`config.mk`:
```
export PLATFORM = ihp-sg13g2
export DESIGN_NAME = hazard_ctrl
export DESIGN_NICKNAME = d
export VERILOG_FILES = /design/src/rtl/hazard_ctrl.sv
export SDC_FILE = /design/constraint.sdc
export NUM_CORES = 1
export LEC_CHECK = 0
export BUFFER_PORTS_ARGS = -buffer_cell sg13g2_buf_1
export CORE_MARGIN = 22
export CORE_UTILIZATION = 50
export DETAILED_ROUTE_END_ITERATION = 16
export GPL_ROUTABILITY_DRIVEN = 1
export PLACE_DENSITY = 0.83
export REMOVE_ABC_BUFFERS = 1
export SYNTH_ARGS = -nofsm -noshare
export SYNTH_HDL_FRONTEND = slang
export SYNTH_SLANG_ARGS = --single-unit
```
`constraint.sdc`:
```
create_clock -name clk -period 1.8 [get_ports clk]
set_clock_uncertainty 0.05 [all_clocks]
set_input_delay 0.45 -clock clk [delete_from_list [all_inputs] [get_ports clk]]
set_output_delay 0.45 -clock clk [all_outputs]
set_load 0.01 [all_outputs]
```
`src/rtl/hazard_ctrl.sv`:
```
// rtl/hazard_ctrl.sv - prioritised stall/flush/forwarding control for the 5-stage RV32I pipeline
module hazard_ctrl #(
  parameter int REG_ADDR_W = 5,
  parameter int MD_LAT     = 4,
  parameter int CNT_W      = 32
) (
  input  logic                  clk,
  input  logic                  rst_n,
  input  logic [REG_ADDR_W-1:0] Rs1D,
  input  logic [REG_ADDR_W-1:0] Rs2D,
  input  logic [REG_ADDR_W-1:0] Rs1E,
  input  logic [REG_ADDR_W-1:0] Rs2E,
  input  logic [REG_ADDR_W-1:0] RdE,
  input  logic [REG_ADDR_W-1:0] RdM,
  input  logic [REG_ADDR_W-1:0] RdW,
  input  logic                  RegWriteM,
  input  logic                  RegWriteW,
  input  logic                  MemReadE,
  input  logic                  MemAccessM,
  input  logic                  MemReadyM,
  input  logic                  MulDivE,
  input  logic                  PCSrcE,
  output logic [1:0]            ForwardAE,
  output logic [1:0]            ForwardBE,
  output logic                  StallF,
  output logic                  StallD,
  output logic                  StallE,
  output logic                  StallM,
  output logic                  FlushD,
  output logic                  FlushE,
  output logic                  FlushM,
  output logic                  md_busy,
  output logic [CNT_W-1:0]      stall_cycles
);

  localparam int MD_W = (MD_LAT > 1) ? $clog2(MD_LAT) : 1;
  localparam logic [MD_W-1:0] MD_LAST = MD_W'(MD_LAT - 1);

  logic [MD_W-1:0] md_cnt;
  logic            mem_wait;
  logic            md_hold;
  logic            load_use;

  function automatic logic [1:0] fwd_sel(
    input logic [REG_ADDR_W-1:0] rs,
    input logic [REG_ADDR_W-1:0] rd_m,
    input logic                  we_m,
    input logic [REG_ADDR_W-1:0] rd_w,
    input logic                  we_w
  );
    if (we_m && (rd_m != '0) && (rd_m == rs))      fwd_sel = 2'b10;
    else if (we_w && (rd_w != '0) && (rd_w == rs)) fwd_sel = 2'b01;
    else                                           fwd_sel = 2'b00;
  endfunction

  assign mem_wait = MemAccessM && !MemReadyM;
  assign md_hold  = MulDivE && (md_cnt != MD_LAST);
  assign load_use = MemReadE && (RdE != '0) && ((RdE == Rs1D) || (RdE == Rs2D));

  // Everything is forced quiet while reset is held, including forwarding.
  always_comb begin
    ForwardAE = 2'b00;
    ForwardBE = 2'b00;
    StallF    = 1'b0;
    StallD    = 1'b0;
    StallE    = 1'b0;
    StallM    = 1'b0;
    FlushD    = 1'b0;
    FlushE    = 1'b0;
    FlushM    = 1'b0;
    md_busy   = 1'b0;
    if (rst_n) begin
      ForwardAE = fwd_sel(Rs1E, RdM, RegWriteM, RdW, RegWriteW);
      ForwardBE = fwd_sel(Rs2E, RdM, RegWriteM, RdW, RegWriteW);
      md_busy   = md_hold;
      if (mem_wait) begin
        StallF = 1'b1;
        StallD = 1'b1;
        StallE = 1'b1;
        StallM = 1'b1;
      end else if (md_hold) begin
        StallF = 1'b1;
        StallD = 1'b1;
        StallE = 1'b1;
        FlushM = 1'b1;
      end else if (PCSrcE) begin
        FlushD = 1'b1;
        FlushE = 1'b1;
      end else if (load_use) begin
        StallF = 1'b1;
        StallD = 1'b1;
        FlushE = 1'b1;
      end
    end
  end

  // md_cnt wraps to 0 on the instruction's last cycle so a back-to-back op starts fresh.
  always_ff @(posedge clk) begin
    if (!rst_n) begin
      md_cnt <= '0;
    end else if (!MulDivE) begin
      md_cnt <= '0;
    end else if (!mem_wait) begin
      if (md_cnt == MD_LAST) md_cnt <= '0;
      else                   md_cnt <= md_cnt + 1'b1;
    end
  end

  always_ff @(posedge clk) begin
    if (!rst_n) begin
      stall_cycles <= '0;
    end else if (StallF && !(&stall_cycles)) begin
      stall_cycles <= stall_cycles + 1'b1;
    end
  end

endmodule

```
==> results of run 1 <==
==> layout make-up <==
type | instances | share of cell area, %
tie | 34 | 4.29
inverter | 19 | 1.80
multi-input combinational | 240 | 46.0
clock buffer | 9 | 2.27
timing repair buffer | 123 | 16.1
sequential | 34 | 29.0
clock inverter | 6 | 0.568
==> sequential cells by signal (all words and copies together) (netlist names) <==
signal	cells
md_cnt	2
stall_cycles	32
==> report_power, final <==
part / switching (mW) / total, mW / internal (mW)
clock network: 0.198 / 0.391 / 0.193
logic: 0.0914 / 0.155 / 0.0636
registers: 0.00222 / 1.03 / 1.03
total: 0.292 / 1.57 / 1.28
==> critical path: stages <==
cell and delay (ns):
buf_2 0.08, or4_1 0.21, o21ai_1 0.18, nor4_2 0.10
buf_1 0.09, and2_1 0.07, buf_1 0.09
==> per-stage QoR <==
step	power, mW	instance area, sq um
2_1_floorplan	1.11	4610
3_3_place_gp	1.18	5490
3_5_place_dp	1.19	5490
4_1_cts	1.58	5700
5_1_grt	1.63	5750
6_report	1.57	5750
==> metal layers <==
layer / track usage (%) / wire length [um] / vias to the layer above
Metal5: 0 / 0 / -
Metal3: 10.3 / 3930 / 58
Metal1: - / - / 1384
Metal4: 0.145 / 334 / 0
Metal2: 21.8 / 6410 / 1112
==> worst paths after layout <==
check / to / cells after the start / slack (ns) / from
worst max-delay path: ForwardAE[1] / 7 / 0.03 / RdM[2]
worst min register to register: stall_cycles[31]$_SDFFE_PN0P_ / 2 / 0.28 / stall_cycles[31]$_SDFFE_PN0P_
worst max register to register: stall_cycles[7]$_SDFFE_PN0P_ / 8 / 0.15 / stall_cycles[24]$_SDFFE_PN0P_
worst min-delay path: stall_cycles[31]$_SDFFE_PN0P_ / 2 / 0.28 / stall_cycles[31]$_SDFFE_PN0P_
==> logic make-up after synthesis <==
family	count (synthesis)	synth area share, %
AOI/OAI and AO/OA	48	11.4
DFF	34	36.9
xor gates and xnor gates	33	10.6
other	1	0.161
buffers and inverters	32	5.39
muxes	11	4.43
and+or+nand+nor	148	31.0
==> synth_stat cells (all sizes together) (3+ instances only) <==
cell type	number	area share, %
o21ai	8	1.6
dfrbpq	34	37
xor2	25	8.0
and4	11	3.5
xnor2	8	2.6
nor3	7	1.4
mux2	11	4.4
nor4	9	2.4
nand3	28	5.6
nand4	11	2.7
and2	17	3.4
buf	13	3.1
a21o	18	5.1
or4	4	1.3
nor2b	6	1.2
and3	3	0.85
inv	19	2.3
nand2	19	3.1
nand2b	3	0.60
nor2	29	4.7
a21oi	18	3.6
==> cell usage in the layout (no fill, tap or decap), types with 5 or more instances in the layout <==
cell and n:
xor2_1 25, and4_1 11, nand2_1 19, xnor2_1 8, nand4_1 11, tiehi 34
nor3_1 6, mux2_1 11, buf_2 9, nor2b_1 6, and2_1 17, buf_4 9
nand3_1 28, a21oi_1 18, dfrbpq_1 34, inv_1 25, buf_1 113, o21ai_1 8
a21o_1 18, nor2_1 28, nor4_2 5
==> repair_timing <==
item | 4_1_cts | 5_1_grt
setup buffers | 0 | 4
endpoints found under the setup margin | 1 | 10
resized for setup | 7 | 5
pin swaps | 3 | 13
==> run metrics, run 1 <==
I/O pins=88; CTS tree=done; Filler cells=433; Max Cap Violations=0; mean post-synth cell area=14.7 sq um; Util after Layout=67.0%; Post-CTS Hold Fix Bufs=0; DPL Wire Length=8.85 mm; worst hold slack=0.280 ns; Tap Cells=0; global route overflow=0; Peak VDD IR=3.46 mV; register area=0.00167 sq mm; largest fanout on the critical path=3; max-slew violations=0; H-Tree Depth=3; Ys Warns=1; CP Launch Type=input pin; Iter 0 DRT Violations=206; leakage power=203 nW; root buf cell=buf_4; post-route ant nets=0; via count=2554; post-synthesis sequential area ratio=36.9%; Setup WS pre-CTS=0.0103 ns; clock latency on the worst-skew pair=0.23 ns; Fin. Hold Viols=0; Gate Count Post-Synth=307; area of the multi-input gates=0.00264 sq mm; crit path capture type=output pin; pins over their fanout limit=0; Final #Nets=505; Die ar.=0.0193 sq mm; worst slew pin tran=0.303 ns; PortBufs=87; CP Class=input pin to output pin; area of the core=0.00858 sq mm; # diodes=0; fmax=565 MHz; DP Cell Count=446; FP Rows=24; TritonRoute pass-1 iters=4; Setup TNS Final=0 ns; outcome=complete, no violations; Synth-to-Final Area Change=27.5%; Finish-stage setup viols=0; # clock sinks=34; detailed-route wire length=10.7 mm; post-route insts no fill=465; Rel. slew slack=87.9%; Post-Syn Area=0.00451 sq mm; Setup WS post-layout=0.0294 ns; Die Width=139 um; Die Height=139 um; routability cong.=0.524; CP arrival=1.27 ns; Starting Density=52.6%; via density per instance=5.49; DRC viols=0; largest net degree at the start of global routing=9; initial antenna violation count=0; vias in the first global route=2554; Power per Cell Area=274 mW/mm^2; critical path required time=1.30 ns; mean routed wirelength per cell=22.9 um; Post-synth top flop=dfrbpq_1; RSZ-0062 raised after global routing=no; CTS Buffer Depth=2; first-pass GRT wire length=16.6 mm; layout cell share with drive strength beyond 1=5.59%; Num CTS Buffers=9; crit path time final=1.77 ns; Seq cells post-synth=34; worst min-delay path class=flip-flop to flip-flop; count of different cell masters after synthesis=30; GRT Overall Usage=7.68%; Clk pin slew, worst setup/hold paths=0.05 ns; fin crit share=98.4%
Power figures use the tool's default switching activity.
==> inputs of run 2 (changes only) <==
--- a/config.mk
+++ b/config.mk
@@ -11,7 +11,6 @@
 export DETAILED_ROUTE_END_ITERATION = 16
 export GPL_ROUTABILITY_DRIVEN = 1
 export PLACE_DENSITY = 0.83
-export REMOVE_ABC_BUFFERS = 1
 export SYNTH_ARGS = -nofsm -noshare
 export SYNTH_HDL_FRONTEND = slang
 export SYNTH_SLANG_ARGS = --single-unit
==> run 2 against run 1 <==
Clock-buffer cell count stayed put. Total power about the same. Final area up 0.92%. Critical path type unchanged.
==> run metrics, run 2 (synthesized netlist as in run 1, its figures left out) <==
r2r setup slk=0.16 ns (about the same); worst slew pin tran=0.304 ns (+0.00113 ns); H-Tree Depth=3 (unchanged); CTS Buffer Depth=2 (unchanged); CP Class=input pin to output pin; Final #Nets=503 (-0.40%); Top reg by flops=stall_cycles; pins over their fanout limit=0 (unchanged); Tap Cells=0 (unchanged); DRC viols=0 (unchanged); CP arrival=1.28 ns (about the same); Die ar.=0.0193 sq mm (unchanged); most frequent cells in the layout=104 x buf_1, 34 x dfrbpq_1, 34 x tiehi; crit path time final=1.78 ns (+0.00999 ns); CP Launch Type=input pin; top flop regs=stall_cycles (32), md_cnt (2); initial antenna violation count=0 (unchanged); Metal4 WL=355 um (+6.3%); via density per instance=5.65 (+2.9%); leakage power=198 nW (-2.5%); Iter 0 DRT Violations=186 (-9.7%); Starting Density=52.6% (unchanged); fmax=562 MHz (-0.56%); clock latency on the worst-skew pair=0.22 ns (about the same); PortBufs=87 (unchanged); fin crit share=98.9% (+0.55 points); DPL Wire Length=8.68 mm (-1.9%); Peak VDD IR=2.81 mV (-19%); highest routed layer=Metal4; FP Rows=24 (unchanged); detailed-route wire length=10.8 mm (+1.1%); number of flip-flops in the largest register=32 (unchanged); post-route ant nets=0 (unchanged); Fin. Hold Viols=0 (unchanged); root buf cell=buf_4; I/O pins=88 (unchanged); worst min-delay path class=flip-flop to flip-flop; Num CTS Buffers=9 (unchanged); Power per Cell Area=272 mW/mm^2 (-0.82%); Metal2 Wirelength=6.34 mm (-1.0%); outcome=complete, no violations; Clk pin slew, worst setup/hold paths=0.04 ns (about the same); Rel. slew slack=87.9% (about the same); Util after Layout=67.6% (+0.61 points); routability cong.=0.525 (+0.25%); max-slew violations=0 (unchanged); Die Width=139 um (unchanged); crit path capture type=output pin; area of the core=0.00858 sq mm (unchanged); CTS tree=done; critical path required time=1.30 ns (about the same); routed wl Metal3=4.09 mm (+4.3%); Finish-stage setup viols=0 (unchanged); layout cell share with drive strength beyond 1=6.70% (+1.1 points); via count=2618 (+2.5%); Max Cap Violations=0 (unchanged); largest net degree at the start of global routing=9 (unchanged); mean routed wirelength per cell=23.3 um (+1.6%); Tot Pwr=1.58 mW (about the same); RSZ-0062 raised after global routing=yes; Die Height=139 um (unchanged); largest fanout on the critical path=3 (unchanged); Synth-to-Final Area Change=28.7%; global route overflow=0 (unchanged); GRT Overall Usage=7.37% (-0.31 points); vias in the first global route=2498 (-2.2%); first-pass GRT wire length=16.0 mm (-3.9%); # diodes=0 (unchanged); # clock sinks=34 (unchanged); most common cell after layout, fill and taps aside=buf_1; Filler cells=444 (+2.5%); TritonRoute pass-1 iters=4 (unchanged)
## run 2: power breakdown
part | switching, mW | internal, mW
clock network | 0.188 | 0.193
registers | 0.00229 | 1.03
logic | 0.0909 | 0.0753
total | 0.281 | 1.29
## run 2: path summary, 6_finish.rpt
path,end,startpoint,cells past startpoint
setup / recovery,ForwardAE[0],RdW[1],7
hold / removal,stall_cycles[1]$_SDFFE_PN0P_,stall_cycles[1]$_SDFFE_PN0P_,1
setup reg to reg,stall_cycles[20]$_SDFFE_PN0P_,stall_cycles[2]$_SDFFE_PN0P_,9
hold reg to reg,stall_cycles[1]$_SDFFE_PN0P_,stall_cycles[1]$_SDFFE_PN0P_,1
## run 2: metal layers
metal / up-vias / GRT usage (%)
Metal1: 1385 / -
Metal2: 1164 / 20.7
Metal3: 69 / 10.0
Metal4: 0 / 0.121
Metal5: - / 0
## run 2: critical path: stages
cell and delay, ns:
buf_1 0.11, nor4_1 0.08, nand2b_1 0.05, nand3_1 0.13
or4_1 0.23, nor4_1 0.11, buf_2 0.13
## run 2: through the flow
step / cell area (sq um) / hold WS [ns] / setup slack, ns / setup TNS [ns] / cells
4_1_cts: 5650 / 0.286 / 0.00350 / 0 / 460
2_1_floorplan: 4750 / 0.258 / 0.186 / 0 / 340
6_report: 5800 / 0.281 / 0.0194 / 0 / 463
5_1_grt: 5800 / 0.305 / -0.0166 / -0.0479 / 463
3_3_place_gp: 5480 / 0.259 / 0.0173 / 0 / 444
3_5_place_dp: 5480 / 0.275 / -0.0199 / -0.0424 / 444
## run 2: timing repair
item | CTS | global route
hold buffers | 0 | 0
gates resized for setup | 0 | 18
pin swaps | 1 | 8
endpoints found under the setup margin | 1 | 20
setup buffers | 1 | 3
## run 2: final cells by class
type	count	area [sq um]	share of cell area, %
clock buffer	9	131	2.25
tie	34	247	4.25
clock inverter	6	32.7	0.563
timing repair buffer	121	1000	17.3
multi-input combinational	240	2620	45.1
inverter	19	103	1.78
sequential	34	1670	28.7
==> inputs of run 3 (changes only) <==
--- a/config.mk
+++ b/config.mk
@@ -7,10 +7,10 @@
 export LEC_CHECK = 0
 export BUFFER_PORTS_ARGS = -buffer_cell sg13g2_buf_1
 export CORE_MARGIN = 22
-export CORE_UTILIZATION = 50
+export CORE_UTILIZATION = 31
 export DETAILED_ROUTE_END_ITERATION = 16
 export GPL_ROUTABILITY_DRIVEN = 1
-export PLACE_DENSITY = 0.83
+export PLACE_DENSITY = 0.57
 export SYNTH_ARGS = -nofsm -noshare
 export SYNTH_HDL_FRONTEND = slang
 export SYNTH_SLANG_ARGS = --single-unit
==> run 3 against run 2 <==
Register-to-register slack about the same. Final area rose by 1.7%. Fmax barely moved. Global-route usage shrank 2.0 points. Sequential share of layout area is 0.48 points lower. Hold slack better by 0.0028 ns. Sequential power hardly changed. Wire length shrank 0.22%. Non-clock buffer count increased by 11. Critical path type unchanged. Largest cell class unchanged.
==> run metrics, run 3 (synthesized netlist as in run 1, its figures left out) <==
CP Class=input pin to output pin; clock latency on the worst-skew pair=0.23 ns (about the same); Tot Pwr=1.59 mW (+0.88%); Tap Cells=0 (unchanged); # diodes=0 (unchanged); Finish-stage setup viols=0 (unchanged); layout cell share with drive strength beyond 1=7.81% (+1.1 points); max-slew violations=0 (unchanged); PortBufs=87 (unchanged); worst reg2reg path depth=9 (unchanged); largest fanout on the critical path=3 (unchanged); area of the multi-input gates=0.00267 sq mm (+2.1%); Peak VDD IR=4.61 mV (+64%); Max Cap Violations=0 (unchanged); global route overflow=0 (unchanged); DRC viols=0 (unchanged); GRT Overall Usage=5.35% (-2.0 points); Fin. Hold Viols=0 (unchanged); root buf cell=buf_4; max incr delay on CP=0.20 ns (-0.03 ns); I/O pins=88 (unchanged); initial antenna violation count=0 (unchanged); top flop regs=stall_cycles (32), md_cnt (2); Die Height=165 um (+18%); register area=0.00167 sq mm (unchanged); r2r setup slk=0.16 ns (about the same); via count=2501 (-4.5%); Setup WS post-layout=0.0201 ns (+0.000703 ns); worst slew pin tran=0.299 ns (-0.00527 ns); Synth-to-Final Area Change=30.8%; Die ar.=0.0271 sq mm (+40%); worst hold slack=0.284 ns (+0.00280 ns); CTS Buffer Depth=2 (unchanged); Die Width=165 um (+18%); hold endpoint=stall_cycles[31]$_SDFFE_PN0P_; first-pass GRT wire length=16.3 mm (+1.7%); final instance area=0.00590 sq mm (+1.7%); crit-path cells=buf_1 > or4_1 > o21ai_1 > buf_1 > nor4_2 > nor4_2 > buf_2; Num CTS Buffers=9 (unchanged); worst hold stages=2 (+1); Top reg by flops=stall_cycles; leakage power=524 nW (+160%); Setup WS pre-CTS=-0.000787 ns (+0.0191 ns); most frequent cells in the layout=116 x buf_1, 34 x dfrbpq_1, 34 x tiehi; area of the core=0.0141 sq mm (+65%); critical hold path startpoint=stall_cycles[31]$_SDFFE_PN0P_; crit path capture type=output pin; Power per Cell Area=269 mW/mm^2 (-0.79%); routability cong.=0.504 (-4.1%); Rel. slew slack=88.1% (+0.21 points); CTS tree=done; TritonRoute pass-1 iters=4 (unchanged); Post-DP Area=0.00561 sq mm (+2.3%); pins over their fanout limit=0 (unchanged); Clk pin slew, worst setup/hold paths=0.04 ns (about the same); Critical R2R Capture=stall_cycles[22]$_SDFFE_PN0P_; Final #Nets=514 (+2.2%); worst min-delay path class=flip-flop to flip-flop; DP Cell Count=455 (+2.5%); number of flip-flops in the largest register=32 (unchanged); CP Launch Type=input pin; fin crit share=98.9% (about the same); post-route ant nets=0 (unchanged); mean routed wirelength per cell=22.7 um (-2.5%); fmax=562 MHz (about the same); crit path from=RdM[4]; vias in the first global route=2623 (+5.0%); via density per instance=5.28 (-6.7%); detailed-route wire length=10.8 mm (-0.22%); FP Rows=31 (+29%); DPL Wire Length=8.86 mm (+2.1%); worst reg2reg path startpoint=stall_cycles[2]$_SDFFE_PN0P_; largest net degree at the start of global routing=9 (unchanged); H-Tree Depth=3 (unchanged); CP arrival=1.28 ns (about the same); slowest cell on the critical path=or4_1; post-route insts no fill=474 (+2.4%); most common cell after layout, fill and taps aside=buf_1; Post-CTS Hold Fix Bufs=0 (unchanged); Starting Density=31.9% (-21 points); critical path required time=1.30 ns (about the same); outcome=complete, no violations; Filler cells=943 (+110%); Iter 0 DRT Violations=103 (-45%); crit path time final=1.78 ns (-0.000703 ns); # clock sinks=34 (unchanged)
run 3: stage by stage:
step           utilization [%]  setup TNS [ns]
2_1_floorplan                -               0
3_3_place_gp              39.7       -0.000971
3_5_place_dp              39.7       -0.000787
4_1_cts                   40.9               0
5_1_grt                   41.8        -0.00581
6_report                  41.8               0
run 3: metal layers:
layer | wire [um] | track usage (%)
Metal2 | 6340 | 13.7
Metal3 | 4360 | 8.32
Metal4 | 69 | 0
Metal5 | 0 | 0
run 3: power by group:
group	internal, mW	switching [mW]	total [mW]
logic	0.0750	0.0930	0.168
clock network	0.193	0.200	0.394
registers	1.03	0.00245	1.03
run 3: cell type report:
type	count	area share [%]
inverters	19	1.75
tie cells	34	4.18
multi-input cells	240	45.3
flip-flops and latches	34	28.2
clock buffers	9	2.21
repair buffers	132	17.7
clock inverters	6	0.554
run 3: worst max-delay path, delay by kind of cell:
kind	cells	cell delay, ns
simple gates	3	0.35
buf+inv	3	0.32
compound gates	1	0.15
run 3: how the worst max path moves through the flow:
stage	to	cells past startpoint
floorplan	StallF	5
global placement	ForwardAE[0]	6
detailed placement	ForwardAE[0]	6
CTS	ForwardAE[0]	7
global route	ForwardAE[0]	7
finish	ForwardAE[0]	7
run 3: timing repair:
action | 4_1_cts | 5_1_grt
gates cloned | 0 | 0
pin swaps | 3 | 11
gates resized for setup | 1 | 16
endpoints found under the setup margin | 3 | 14
setup buffers | 0 | 4
